[src/rtl/uart_receiver_if.sv]
// Signal bundle between the UART receive stage (master) and the byte consumer (slave).
interface uart_receiver_if;
    logic       data_in_rx;
    logic [7:0] data_out;
    logic       rx_valid;
    logic       rx_ongoing;
    logic       frame_err;
    logic       parity_err;

    modport master (
        input  data_in_rx,
        output data_out,
        output rx_valid,
        output rx_ongoing,
        output frame_err,
        output parity_err
    );

    modport slave (
        output data_in_rx,
        input  data_out,
        input  rx_valid,
        input  rx_ongoing,
        input  frame_err,
        input  parity_err
    );
endinterface

[src/rtl/uart_receiver.sv]
// UART receive stage: 8N1 by default, 8E1 with even-parity checking when
// UART_RX_PARITY_EN is defined. Samples each bit at its midpoint, LSB first.
module uart_receiver #(
    parameter int unsigned clock_per_bit = 50
) (
    input  logic            clk,
    input  logic            rst_n,
    uart_receiver_if.master rx_if
);

    localparam logic [15:0] FULL_M1 = 16'(clock_per_bit - 1);
    localparam logic [15:0] HALF_M1 = 16'((clock_per_bit / 2) - 1);

    typedef enum logic [2:0] {
        IDLE    = 3'd0,
        START   = 3'd1,
        DATA    = 3'd2,
        STOP    = 3'd3,
`ifdef UART_RX_PARITY_EN
        PARITY  = 3'd5,
`endif
        CLEANUP = 3'd4
    } state_t;

    state_t      state_q, state_d;
    logic        sync1_q, sync1_d;
    logic        rxs_q, rxs_d;
    logic        rxs_prev_q, rxs_prev_d;
    logic [15:0] cnt_q, cnt_d;
    logic [2:0]  bit_idx_q, bit_idx_d;
    logic [7:0]  shift_q, shift_d;
    logic [7:0]  data_out_q, data_out_d;
    logic        rx_valid_q, rx_valid_d;
    logic        frame_err_q, frame_err_d;
    logic        rx_ongoing_q, rx_ongoing_d;
    logic        par_bad;
`ifdef UART_RX_PARITY_EN
    logic        parity_bit_q, parity_bit_d;
    logic        parity_err_q, parity_err_d;
`endif

    // Even parity: XOR of the data bits and the received parity bit must be 0.
`ifdef UART_RX_PARITY_EN
    assign par_bad = (^shift_q) ^ parity_bit_q;
`else
    assign par_bad = 1'b0;
`endif

    always_comb begin
        sync1_d      = rx_if.data_in_rx;
        rxs_d        = sync1_q;
        rxs_prev_d   = rxs_q;
        state_d      = state_q;
        cnt_d        = cnt_q + 16'd1;
        bit_idx_d    = bit_idx_q;
        shift_d      = shift_q;
        data_out_d   = data_out_q;
        rx_valid_d   = 1'b0;
        frame_err_d  = 1'b0;
        rx_ongoing_d = 1'b0;
`ifdef UART_RX_PARITY_EN
        parity_bit_d = parity_bit_q;
        parity_err_d = 1'b0;
`endif

        case (state_q)
            IDLE: begin
                cnt_d     = 16'd0;
                bit_idx_d = 3'd0;
                // Only a true falling edge starts a frame; a line stuck low never re-triggers.
                if (rxs_prev_q && !rxs_q) begin
                    state_d = START;
                end
            end

            START: begin
                rx_ongoing_d = 1'b1;
                if (cnt_q == HALF_M1) begin
                    cnt_d   = 16'd0;
                    state_d = rxs_q ? IDLE : DATA;
                end
            end

            DATA: begin
                rx_ongoing_d = 1'b1;
                if (cnt_q == FULL_M1) begin
                    cnt_d              = 16'd0;
                    shift_d[bit_idx_q] = rxs_q;
                    bit_idx_d          = bit_idx_q + 3'd1;
                    if (bit_idx_q == 3'd7) begin
`ifdef UART_RX_PARITY_EN
                        state_d = PARITY;
`else
                        state_d = STOP;
`endif
                    end
                end
            end

`ifdef UART_RX_PARITY_EN
            PARITY: begin
                rx_ongoing_d = 1'b1;
                if (cnt_q == FULL_M1) begin
                    cnt_d        = 16'd0;
                    parity_bit_d = rxs_q;
                    state_d      = STOP;
                end
            end
`endif

            STOP: begin
                rx_ongoing_d = 1'b1;
                if (cnt_q == FULL_M1) begin
                    state_d     = CLEANUP;
                    frame_err_d = !rxs_q;
`ifdef UART_RX_PARITY_EN
                    parity_err_d = par_bad;
`endif
                    if (rxs_q && !par_bad) begin
                        data_out_d = shift_q;
                        rx_valid_d = 1'b1;
                    end
                end
            end

            CLEANUP: begin
                state_d = IDLE;
            end

            default: begin
                state_d = IDLE;
            end
        endcase
    end

    // The synchroniser resets to the idle (high) line level so reset release never looks like a start bit.
    always_ff @(posedge clk or negedge rst_n) begin
        if (!rst_n) begin
            state_q      <= IDLE;
            sync1_q      <= 1'b1;
            rxs_q        <= 1'b1;
            rxs_prev_q   <= 1'b1;
            cnt_q        <= 16'd0;
            bit_idx_q    <= 3'd0;
            shift_q      <= 8'h00;
            data_out_q   <= 8'h00;
            rx_valid_q   <= 1'b0;
            frame_err_q  <= 1'b0;
            rx_ongoing_q <= 1'b0;
`ifdef UART_RX_PARITY_EN
            parity_bit_q <= 1'b0;
            parity_err_q <= 1'b0;
`endif
        end else begin
            state_q      <= state_d;
            sync1_q      <= sync1_d;
            rxs_q        <= rxs_d;
            rxs_prev_q   <= rxs_prev_d;
            cnt_q        <= cnt_d;
            bit_idx_q    <= bit_idx_d;
            shift_q      <= shift_d;
            data_out_q   <= data_out_d;
            rx_valid_q   <= rx_valid_d;
            frame_err_q  <= frame_err_d;
            rx_ongoing_q <= rx_ongoing_d;
`ifdef UART_RX_PARITY_EN
            parity_bit_q <= parity_bit_d;
            parity_err_q <= parity_err_d;
`endif
        end
    end

    assign rx_if.data_out   = data_out_q;
    assign rx_if.rx_valid   = rx_valid_q;
    assign rx_if.frame_err  = frame_err_q;
    assign rx_if.rx_ongoing = rx_ongoing_q;
`ifdef UART_RX_PARITY_EN
    assign rx_if.parity_err = parity_err_q;
`else
    assign rx_if.parity_err = 1'b0;
`endif

endmodule
[src/flat_wrapper.sv]
// flat-port wrapper written by rule: the top's interface ports become plain ports
module uart_receiver_flat 
#(
    parameter int unsigned clock_per_bit = 50
)
  (clk, rst_n, rx_if_data_in_rx, rx_if_data_out, rx_if_rx_valid, rx_if_rx_ongoing, rx_if_frame_err, rx_if_parity_err);
  uart_receiver_if rx_if_i ();
  input  logic clk;
  input  logic rst_n;
  input wire logic [$bits(rx_if_i.data_in_rx)-1:0] rx_if_data_in_rx;
  output wire logic [$bits(rx_if_i.data_out)-1:0] rx_if_data_out;
  output wire logic [$bits(rx_if_i.rx_valid)-1:0] rx_if_rx_valid;
  output wire logic [$bits(rx_if_i.rx_ongoing)-1:0] rx_if_rx_ongoing;
  output wire logic [$bits(rx_if_i.frame_err)-1:0] rx_if_frame_err;
  output wire logic [$bits(rx_if_i.parity_err)-1:0] rx_if_parity_err;
  assign rx_if_i.data_in_rx = rx_if_data_in_rx;
  assign rx_if_data_out = rx_if_i.data_out;
  assign rx_if_rx_valid = rx_if_i.rx_valid;
  assign rx_if_rx_ongoing = rx_if_i.rx_ongoing;
  assign rx_if_frame_err = rx_if_i.frame_err;
  assign rx_if_parity_err = rx_if_i.parity_err;
  uart_receiver #(.clock_per_bit(clock_per_bit)) u_core (.clk(clk), .rst_n(rst_n), .rx_if(rx_if_i));
endmodule
[config.mk]
export PLATFORM = asap7
export DESIGN_NAME = uart_receiver_flat
export DESIGN_NICKNAME = d
export VERILOG_FILES = /design/src/rtl/uart_receiver_if.sv /design/src/rtl/uart_receiver.sv /design/src/flat_wrapper.sv
export SDC_FILE = /design/constraint.sdc
export NUM_CORES = 1
export LEC_CHECK = 0
export BUFFER_PORTS_ARGS = -buffer_cell BUFx2_ASAP7_75t_R
export CAP_MARGIN = 20
export CORE_ASPECT_RATIO = 1.5
export CORE_UTILIZATION = 30
export CORNER = TC
export CTS_CLUSTER_SIZE = 30
export DETAILED_ROUTE_END_ITERATION = 10
export SYNTH_ARGS = -nofsm -noshare
export SYNTH_HDL_FRONTEND = slang
export SYNTH_SLANG_ARGS = --single-unit
[constraint.sdc]
# times in ps, capacitances in fF
create_clock -name clk -period 649 [get_ports clk]
set_input_delay 32.45 -clock clk [delete_from_list [all_inputs] [get_ports clk]]
set_output_delay 32.45 -clock clk [all_outputs]
set_load 1 [all_outputs]
Word-level counts from Yosys, hierarchy flattened
Index checks and enable logic that the tools add are counted.
Widths: inputs -> output; s select.
{"block": "op_classes", "add_sub_neg": 2, "n_mul": 0, "n_div": 0, "order_cmp": 2, "n_eq_ne": 11, "n_shift": 0, "n_mux": 21, "bitwise_logic": 0, "reduce_logical": 10}
{"op": "$pmux 16 s3", "n": 1}
{"op": "$mux 16", "n": 2}
{"op": "$mux 3", "n": 6}
{"op": "$add 16x1->16 const B", "n": 1}
{"op": "$eq 16x5->1 const B", "n": 1}
{"op": "$eq 16x6->1 const B", "n": 1}
{"op": "$pmux 3 s4", "n": 1}
{"op": "$ne 2x1->1 const B", "n": 5}
{"op": "$bwmux 8", "n": 1}
{"op": "$mux 1", "n": 7}
{"op": "$eq 3x2->1 const B", "n": 2}
{"op": "$pmux 3 s2", "n": 1}
{"op": "$reduce_and 5->1", "n": 1}
{"op": "$lt 3x4->1 const B", "n": 1}
{"op": "$reduce_and 2->1", "n": 2}
{"op": "$add 3x1->3 const B", "n": 1}
{"op": "$demux 1 s3", "n": 1}
{"op": "$eq 3x1->1 const B", "n": 1}
{"op": "$eq 3x3->1 const B", "n": 1}
{"op": "$ge 3x1->1 const B", "n": 1}
{"op": "$logic_not 3->1", "n": 1}
{"op": "$reduce_and 3->1", "n": 1}
{"op": "$reduce_or 3->1", "n": 1}
{"op": "$logic_and 1x1->1", "n": 2}
{"op": "other kinds (3)", "n": 3}
{"block": "totals", "reg_bits": 44, "latchBits": 0, "mem_bits_rw": 0, "rom_bits": 0, "inputBits": 3, "out_inout_bits": 12, "memories": 0}

Logic depth before layout (Yosys ltp)
Gate-level depths: netlist (run 1).
{"block": "depth", "depth_word": 5, "depth_mapped": 8}

Worst setup path after synthesis (run 1)
Ideal clock, no wire load.
{"block": "synth_timing", "path_type": "flip-flop to flip-flop", "start": "register u_core.cnt_q[0]", "end": "register u_core.cnt_q[15]", "setup_ps": 18.5, "arrival_ps": 289.3, "required_time_ps": 630.5, "slack_ps": 341.2, "stages_incl_launch_ff": 7, "path_buffers": 1, "synth_period_minus_slack_ps": 307.8, "path_cell_list": "DFFASRHQNx1 BUFx6f OR5x2 OR5x1 OR3x1 XOR2x2 AND2x4"}
{"block": "synth_between", "elab_chain_cells": 3, "word_cells_on_any_way": 6, "classes_between": "1 x add/sub; 2 x eq/ne; 3 x mux"}
{"item": "start, declared", "line_no": "uart_receiver.sv:29", "text": "logic [15:0] cnt_q, cnt_d;"}
{"item": "start signal, assigned", "line_no": "uart_receiver.sv:159", "text": "cnt_q <= cnt_d;"}
{"item": "$add 16x1->16, or another cell as far along", "line_no": "uart_receiver.sv:54", "text": "cnt_d = cnt_q + 16'd1;"}
{"item": "$mux 16, on equally long branches", "line_no": "uart_receiver.sv:86, uart_receiver.sv:78"}
{"item": "$pmux 16 s3 (*)", "line_no": "uart_receiver.sv:66", "text": "case (state_q)"}
{"item": "named net u_core.cnt_d[15]", "line_no": "uart_receiver.sv:29"}
The timed path passes the listed nets; every way through them passes the cells marked *.
A chain may end at the register's enable or synchronous reset.

Worst setup path in the final report (run 1)
{"block": "layout_timing", "start": "register u_core.cnt_q[13]", "end": "register u_core.data_out_q[1], in the netlist u_core.rx_if.data_out[1]"}
{"block": "layout_between", "elab_chain_cells": 2}
{"item": "$eq 16x6->1", "line_no": "uart_receiver.sv:113", "text": "if (cnt_q == FULL_M1) begin"}
{"item": "$reduce_and 3->1 (no line)"}
{"item": "end signal, assigned", "line_no": "uart_receiver.sv:162", "text": "data_out_q <= data_out_d;"}
{"item": "end, declared", "line_no": "uart_receiver.sv:32", "text": "logic [7:0] data_out_q, data_out_d;"}
No other way between the ends.

==> impl_metrics.json, run 1 <==
{
  "die_w_um": 10.4,
  "via_per_inst": 5.77,
  "drt-initial-drc-count": 32,
  "yosys.area.top_type": "DFFASRHQNx1",
  "postRouteWirelength_um": 531,
  "cts.sinks": 44,
  "worstPathMaxFanout": 17,
  "core.rowCount": 46,
  "synth_seq_cells": 44,
  "synth_top_area_share_pct": 52.1,
  "fmax_mhz": 3010,
  "setup-tns-final_ps": 0,
  "clk_pin_slew_ps": 26,
  "final.min_clock_period_ps": 332,
  "portBuffers": 13,
  "clockBufferDepth": 2,
  "slowest_delay_ps": 90,
  "die_area_um2": 153,
  "num_vias": 2082,
  "cp_data_required_time_ps": 690,
  "fin_skew_ps": 4.53,
  "critPathLaunchType": "flip-flop",
  "seqCellArea_um2": 16.7,
  "syn_area_um2": 32.0,
  "final_hold_viol_count": 0,
  "drtPass1Iterations": 3,
  "yosys_warnings": 1,
  "slowest_stage": "AND3x1",
  "cts_tree": "built",
  "drv_cap": 0,
  "synthFlopType": "DFFASRHQNx1",
  "syn_to_final_growth_pct": 17.7,
  "place.gp.congestion": 0.523,
  "slew_viol_final": 0,
  "finalSetupViolCount": 0,
  "core_um2": 104,
  "hold_path.class": "in -> async",
  "multi_input_area_um2": 13.3,
  "grt_pass1_vias": 2043,
  "syn_avg_cell_area_um2": 0.150,
  "status": "finished clean",
  "io_pins": 15,
  "total_power_mw": 0.170,
  "synth_area_leaders": "DFFASRHQNx1 (52%), NAND2x1 (7.1%), AND3x1 (3.8%), OA21x2 (3.8%), AND4x1 (3.5%)",
  "ys_seq_area_share_pct": 52.1,
  "power.density_nw_per_um2": 4500,
  "post-route-period-util_pct": 51.2,
  "ff2ff_path_depth": 4,
  "worstPathCellList": "AND4x1 > AND5x1 > AND3x1 > OA21x2",
  "grt_usage_pct": 4.64,
  "relSlewSlack_pct": 39.3,
  "antennaDiodeCount": 0,
  "cts-root-buf": "BUFx4",
  "numCtsBuffers": 5,
  "drc": 0,
  "rsz0062_at_grt": "no",
  "power.leakage_nw": 25.2,
  "dp_hpwl_um": 382,
  "critPathCaptureType": "flip-flop",
  "synthCells": 213,
  "drive_above_1_share_pct": 21.9,
  "ir_worst_vdd_v": 0.00124,
  "floorplan.initialDensity_pct": 30.8,
  "layout.nets": 271,
  "async_flop_share_pct": 100,
  "h-tree-depth": 2,
  "worst-endpoint-arrival_ps": 373,
  "tightest_slew_ps": 194,
  "clkLatencyLatePin_ps": 58,
  "grt_overflow_total": 0,
  "grt_pass1_wl_um": 926,
  "cts_resized": 0,
  "antenna_left": 0,
  "num-fill-cells": 546,
  "wl_per_cell_um": 1.47,
  "grt_max_degree": 45,
  "post_synth_num_cell_types": 31,
  "critPathKind": "reg -> reg",
  "chipHeight_um": 14.6
}
## worst max-delay path: cells and delay by family (launching register included)
family,cells,cell delay [ps]
simple gates,3,190
flops,1,77
compound gates,1,43
## stage by stage
stage / cell area, um2 / worst slack [ps] / instances / util, % / hold WS, ps
6_report: 37.6 / 317 / 361 / 36.2 / 6.62
4_1_cts: 37.6 / 319 / 361 / 36.2 / 6.16
3_5_place_dp: 36.7 / 320 / 351 / 35.3 / 38.4
5_1_grt: 37.6 / 308 / 361 / 36.2 / 4.53
2_1_floorplan: 33.9 / 341 / 256 / - / 5.78
3_3_place_gp: 36.7 / 323 / 351 / 35.3 / 38.3
## sequential cells by signal (all words and copies together), names as in the netlist
| signal | count |
|---|---|
| u_core.bit_idx_q | 3 |
| u_core.cnt_q | 16 |
| u_core.rx_if.data_out | 8 |
| u_core.rx_if.frame_err | 1 |
| u_core.rx_if.rx_ongoing | 1 |
| u_core.rx_if.rx_valid | 1 |
| u_core.rxs_d | 1 |
| u_core.rxs_prev_d | 1 |
| u_core.rxs_prev_q | 1 |
| u_core.shift_q | 8 |
| u_core.state_q | 3 |
## cells by family after synthesis
logic type | Yosys count | synth area share (%)
other | 2 | 0.273
buffers and inverters | 34 | 5.93
and+or+nand+nor | 99 | 29.5
xor gates and xnor gates | 3 | 1.50
DFF | 44 | 52.1
AOI/OAI and AO/OA | 31 | 10.6
## worst paths after layout
check	start	end	slack, ps
setup / recovery	u_core.cnt_q[13]$_DFF_PN0_	u_core.rx_if.data_out[1]$_DFFE_PN0P_	317
hold / removal	rst_n	u_core.rx_if.rx_valid$_DFF_PN0_	7
setup reg to reg	u_core.cnt_q[13]$_DFF_PN0_	u_core.rx_if.data_out[1]$_DFFE_PN0P_	317
hold reg to reg	u_core.rxs_d$_DFF_PN1_	u_core.rxs_prev_d$_DFF_PN1_	46
max in group asynchronous	rst_n	u_core.rxs_d$_DFF_PN1_	556
min in group clk	rx_if_data_in_rx	u_core.rxs_d$_DFF_PN1_	8
## where the power goes
part / switching (mW) / total, mW / internal [mW]
combinational: 0.0313 / 0.0542 / 0.0229
sequential: 0.0106 / 0.0682 / 0.0576
clock: 0.0258 / 0.0472 / 0.0214
## cell usage after synthesis, types with 6 or more instances
library cell / count
NAND2x1: 26
AOI21x1: 6
AND3x1: 14
AND4x1: 11
OR5x1: 6
OR3x1: 9
INVx1: 24
AO21x1: 6
BUFx2: 6
OR2x2: 7
OA21x2: 12
DFFASRHQNx1: 44
## metal layers
layer  routed length [um]  GRT usage [%]  vias to the layer above
M1                      -              -                      795
M2                    189           8.78                     1205
M3                    305           10.8                       69
M4                     24           1.31                       13
M5                     11           1.42                        0
M6                      0              0                        0
M7                      0              0                        -
## layout by cell type, fill, tap and decap left out, types with 3 or more instances in the layout
cell type and n:
OAI21x1 3, TIEHIx1 44, AND5x1 5, BUFx4 5, BUFx2 16, AND3x1 14
OR4x1 4, XOR2x2 3, OR2x2 7, AOI21x1 6, NAND2x1 26, DFFASRHQNx1 44
OR3x1 9, INVx1 24, AND4x1 11, OR5x1 6, OA21x2 12, AO21x1 6
AND2x2 5, NOR2x1 5
## what timing repair did
action / CTS / global route
setup endpoints to repair: 0 / 0
hold buffers: 2 / 0
endpoints found under the hold margin: 1 / 0
setup buffers: 0 / 0
## final cells by class
| cell class | instances | share of cell area [%] |
|---|---|---|
| Multi-Input combinational cell | 133 | 35.4 |
| Inverter | 24 | 2.79 |
| Clock inverter | 1 | 0.232 |
| Sequential cell | 44 | 44.3 |
| Clock buffer | 7 | 2.01 |
| Tap cell | 92 | 7.13 |
| Timing Repair Buffer | 15 | 2.90 |
| Tie cell | 45 | 5.23 |
Note: power is estimated with default switching activity, not from simulation.
==> run 2, diff against run 1 <==
Settings changed: ABC_AREA from default to 1.
Clock period 649 ps to 300 ps, I/O delays scaled along.
==> run 2 against run 1 <==
Critical path depth rose by 3; clock skew fell by 0.82 ps; non-clock buffer count rose by 21; via count rose by 9.6%; clock-buffer cell count did not move; sequential power rose by 98%; final area rose by 25%; register-to-register slack got worse by 290 ps; area after synthesis rose by 22%; largest cell class is now multi-input gates.
==> impl_metrics.json, run 2 <==
{
  "status": "finished clean",
  "critPathCaptureType": "flip-flop",
  "drive_above_1_share_pct": 24.4,
  "grt_pass1_vias": 2242,
  "yosysMostFrequentCell": "DFFASRHQNx1",
  "antenna_left": 0,
  "die_area_um2": 180,
  "route.m4.wl_um": 23,
  "setup-tns-final_ps": 0,
  "synthCells": 274,
  "yosys_warnings": 1,
  "cts-root-buf": "BUFx4",
  "core.rowCount": 51,
  "slowest_stage": "DFFASRHQNx1",
  "finalSetupViolCount": 0,
  "antennaDiodeCount": 0,
  "hold_path.class": "in -> async",
  "drc": 0,
  "worst-endpoint-arrival_ps": 318,
  "synth_seq_cells": 44,
  "wl_per_cell_um": 1.27,
  "num_vias": 2281,
  "grt_pass1_wl_mm": 1.01,
  "yosys.area.top_type": "DFFASRHQNx1",
  "place.gp.congestion": 0.510,
  "relSlewSlack_pct": 65.0,
  "slew_viol_final": 0,
  "via_per_inst": 4.98,
  "cp_top_family": "simple AND/OR/NAND/NOR gates",
  "clk_pin_slew_ps": 24,
  "dp_hpwl_um": 456,
  "grt_usage_pct": 4.47,
  "worstPathMaxFanout": 5,
  "regMostFlops": "u_core.cnt_q",
  "synthFlopType": "DFFASRHQNx1",
  "layout.cells.non_filler": 458,
  "worstPathCellList": "NAND2x1 > NOR2x1 > NAND2x1 > NOR2x1 > NAND3x1 > OAI21x1 > NAND2x1",
  "place_inst": 442,
  "synth_top_area_share_pct": 42.8,
  "layout.nets": 358,
  "die_w_um": 11.3,
  "wl_m2_um": 196,
  "clkLatencyLatePin_ps": 58,
  "ys_seq_area_share_pct": 42.8,
  "async_flop_share_pct": 100,
  "syn_avg_cell_area_um2": 0.142,
  "cts.sinks": 44,
  "wl_m3_um": 347,
  "syn_to_final_growth_pct": 21.1,
  "yosys-top-cells-count": "DFFASRHQNx1 (44), NAND2x1 (43), INVx1 (42), NOR2x1 (28), OAI21x1 (28)",
  "drt-initial-drc-count": 65,
  "final.min_clock_period_ps": 278,
  "grt_max_degree": 25,
  "chipHeight_um": 16.0,
  "grt_overflow_total": 0,
  "critPathLaunchType": "flip-flop",
  "h-tree-depth": 2,
  "largest_reg_flops": 16,
  "crit_buf_inv": 0,
  "postRouteWirelength_um": 582,
  "synth_area_leaders": "DFFASRHQNx1 (43%), NAND2x1 (9.7%), OAI21x1 (8.4%), NOR2x1 (6.3%), NAND3x1 (5.4%)",
  "critPathKind": "reg -> reg",
  "numCtsBuffers": 5,
  "tightest_slew_ps": 112,
  "portBuffers": 13,
  "floorplan.initialDensity_pct": 30.6,
  "ir_worst_vdd_v": 0.00265,
  "fin_skew_ps": 3.71,
  "ff2ff_path_depth": 7,
  "fmax_mhz": 3600,
  "final_hold_viol_count": 0,
  "cp_data_required_time_ps": 341,
  "clockBufferDepth": 2,
  "crit_cells": 7,
  "cts_resized": 0,
  "post-route-period-util_pct": 92.5,
  "io_pins": 15,
  "rsz0062_at_grt": "no",
  "cts_tree": "built",
  "final_cell_mix": "DFFASRHQNx1 (44), TIEHIx1 (44), NAND2x1 (43)",
  "slowest_delay_ps": 84,
  "power.density_nw_per_um2": 9780,
  "path_common_cell": "NAND2x1",
  "drtPass1Iterations": 4,
  "core_um2": 127,
  "syn_area_um2": 38.9,
  "drv_cap": 0,
  "post_synth_num_cell_types": 29,
  "power.leakage_nw": 33.7
}
==> run 2: cell count changes after synthesis, moves of 9 or more <==
cell | before | now
AND3x1 | 14 | 5
AND4x1 | 11 | 0
INVx1 | 24 | 42
NAND2x1 | 26 | 43
NAND3x1 | 1 | 13
NOR2x1 | 5 | 28
NOR2x2 | 0 | 12
OA21x2 | 12 | 3
OAI21x1 | 3 | 28
==> run 2: layer usage <==
layer	part of all wire, %	global-route usage [%]	up-vias
M1	-	-	958
M2	34	7.99	1273
M3	60	10.7	37
M4	4.0	1.28	13
M5	2.6	1.51	0
M6	0	0	0
M7	0	0	-
==> run 2: worst paths after layout <==
path / start / end / slack, ps
max: u_core.cnt_q[3]$_DFF_PN0_ / u_core.shift_q[0]$_DFFE_PN0P_ / 22
min: rst_n / u_core.rxs_prev_d$_DFF_PN1_ / 3
max reg2reg: u_core.cnt_q[3]$_DFF_PN0_ / u_core.shift_q[0]$_DFFE_PN0P_ / 22
min reg2reg: u_core.rxs_d$_DFF_PN1_ / u_core.rxs_prev_d$_DFF_PN1_ / 44
max in group asynchronous: rst_n / u_core.state_q[1]$_DFFE_PN0P_ / 216
min in group clk: rx_if_data_in_rx / u_core.rxs_d$_DFF_PN1_ / 7
==> run 2: per-stage QoR <==
step | worst slack, ps | utilization, % | hold slack [ps] | total power, mW | area [um2]
floorplan | 7.07 | - | -11.7 | 0.323 | 40.8
global placement | 21.8 | 35.8 | 20.4 | 0.350 | 45.5
detailed placement | 11.2 | 35.8 | 20.5 | 0.351 | 45.5
CTS | 10.6 | 37.0 | 1.40 | 0.464 | 47.0
global route | 10.2 | 37.1 | 0.655 | 0.482 | 47.1
finish | 22.5 | 37.1 | 2.54 | 0.461 | 47.1
==> run 2: cell families (layout without fill, tap and decap cells) <==
logic type             after synthesis  after routing  share of synthesized area (%)
XOR/XNOR                             9              9                           3.71
buffers and inverters               51             90                           6.93
flip-flops                          44             44                           42.8
AND/OR/NAND/NOR                    125            125                           33.9
other                                2             45                          0.225
AO/OA/AOI/OAI                       43             43                           12.4
==> run 2: area by class of cell <==
cell class / count / area (um2)
Clock buffer: 7 / 0.860
Clock inverter: 1 / 0.0729
Fill cell: 659 / 80.0
Inverter: 46 / 2.08
Multi-Input combinational cell: 177 / 19.5
Sequential cell: 44 / 16.7
Tap cell: 102 / 2.97
Tie cell: 45 / 1.97
Timing Repair Buffer: 36 / 3.03
==> run 2: where the power goes <==
group	leakage [nW]	switching, mW	internal, mW
Combinational	26.1	0.135	0.0805
Clock	1.15	0.0571	0.0538
Sequential	6.42	0.0129	0.122
==> run 2: repair_timing <==
item                                    4_1_cts  5_1_grt
endpoints found under the setup margin        0        1
endpoints found under the hold margin        25        0
hold buffers                                  7        0
setup buffers                                 0        1
==> run 2: worst register-to-register path, stage delays in order (launching register included) <==
cell         delay [ps]
DFFASRHQNx1          84
NAND2x1              27
NOR2x1               16
NAND2x1              27
NOR2x1               35
NAND3x1              40
OAI21x1              18
NAND2x1              15
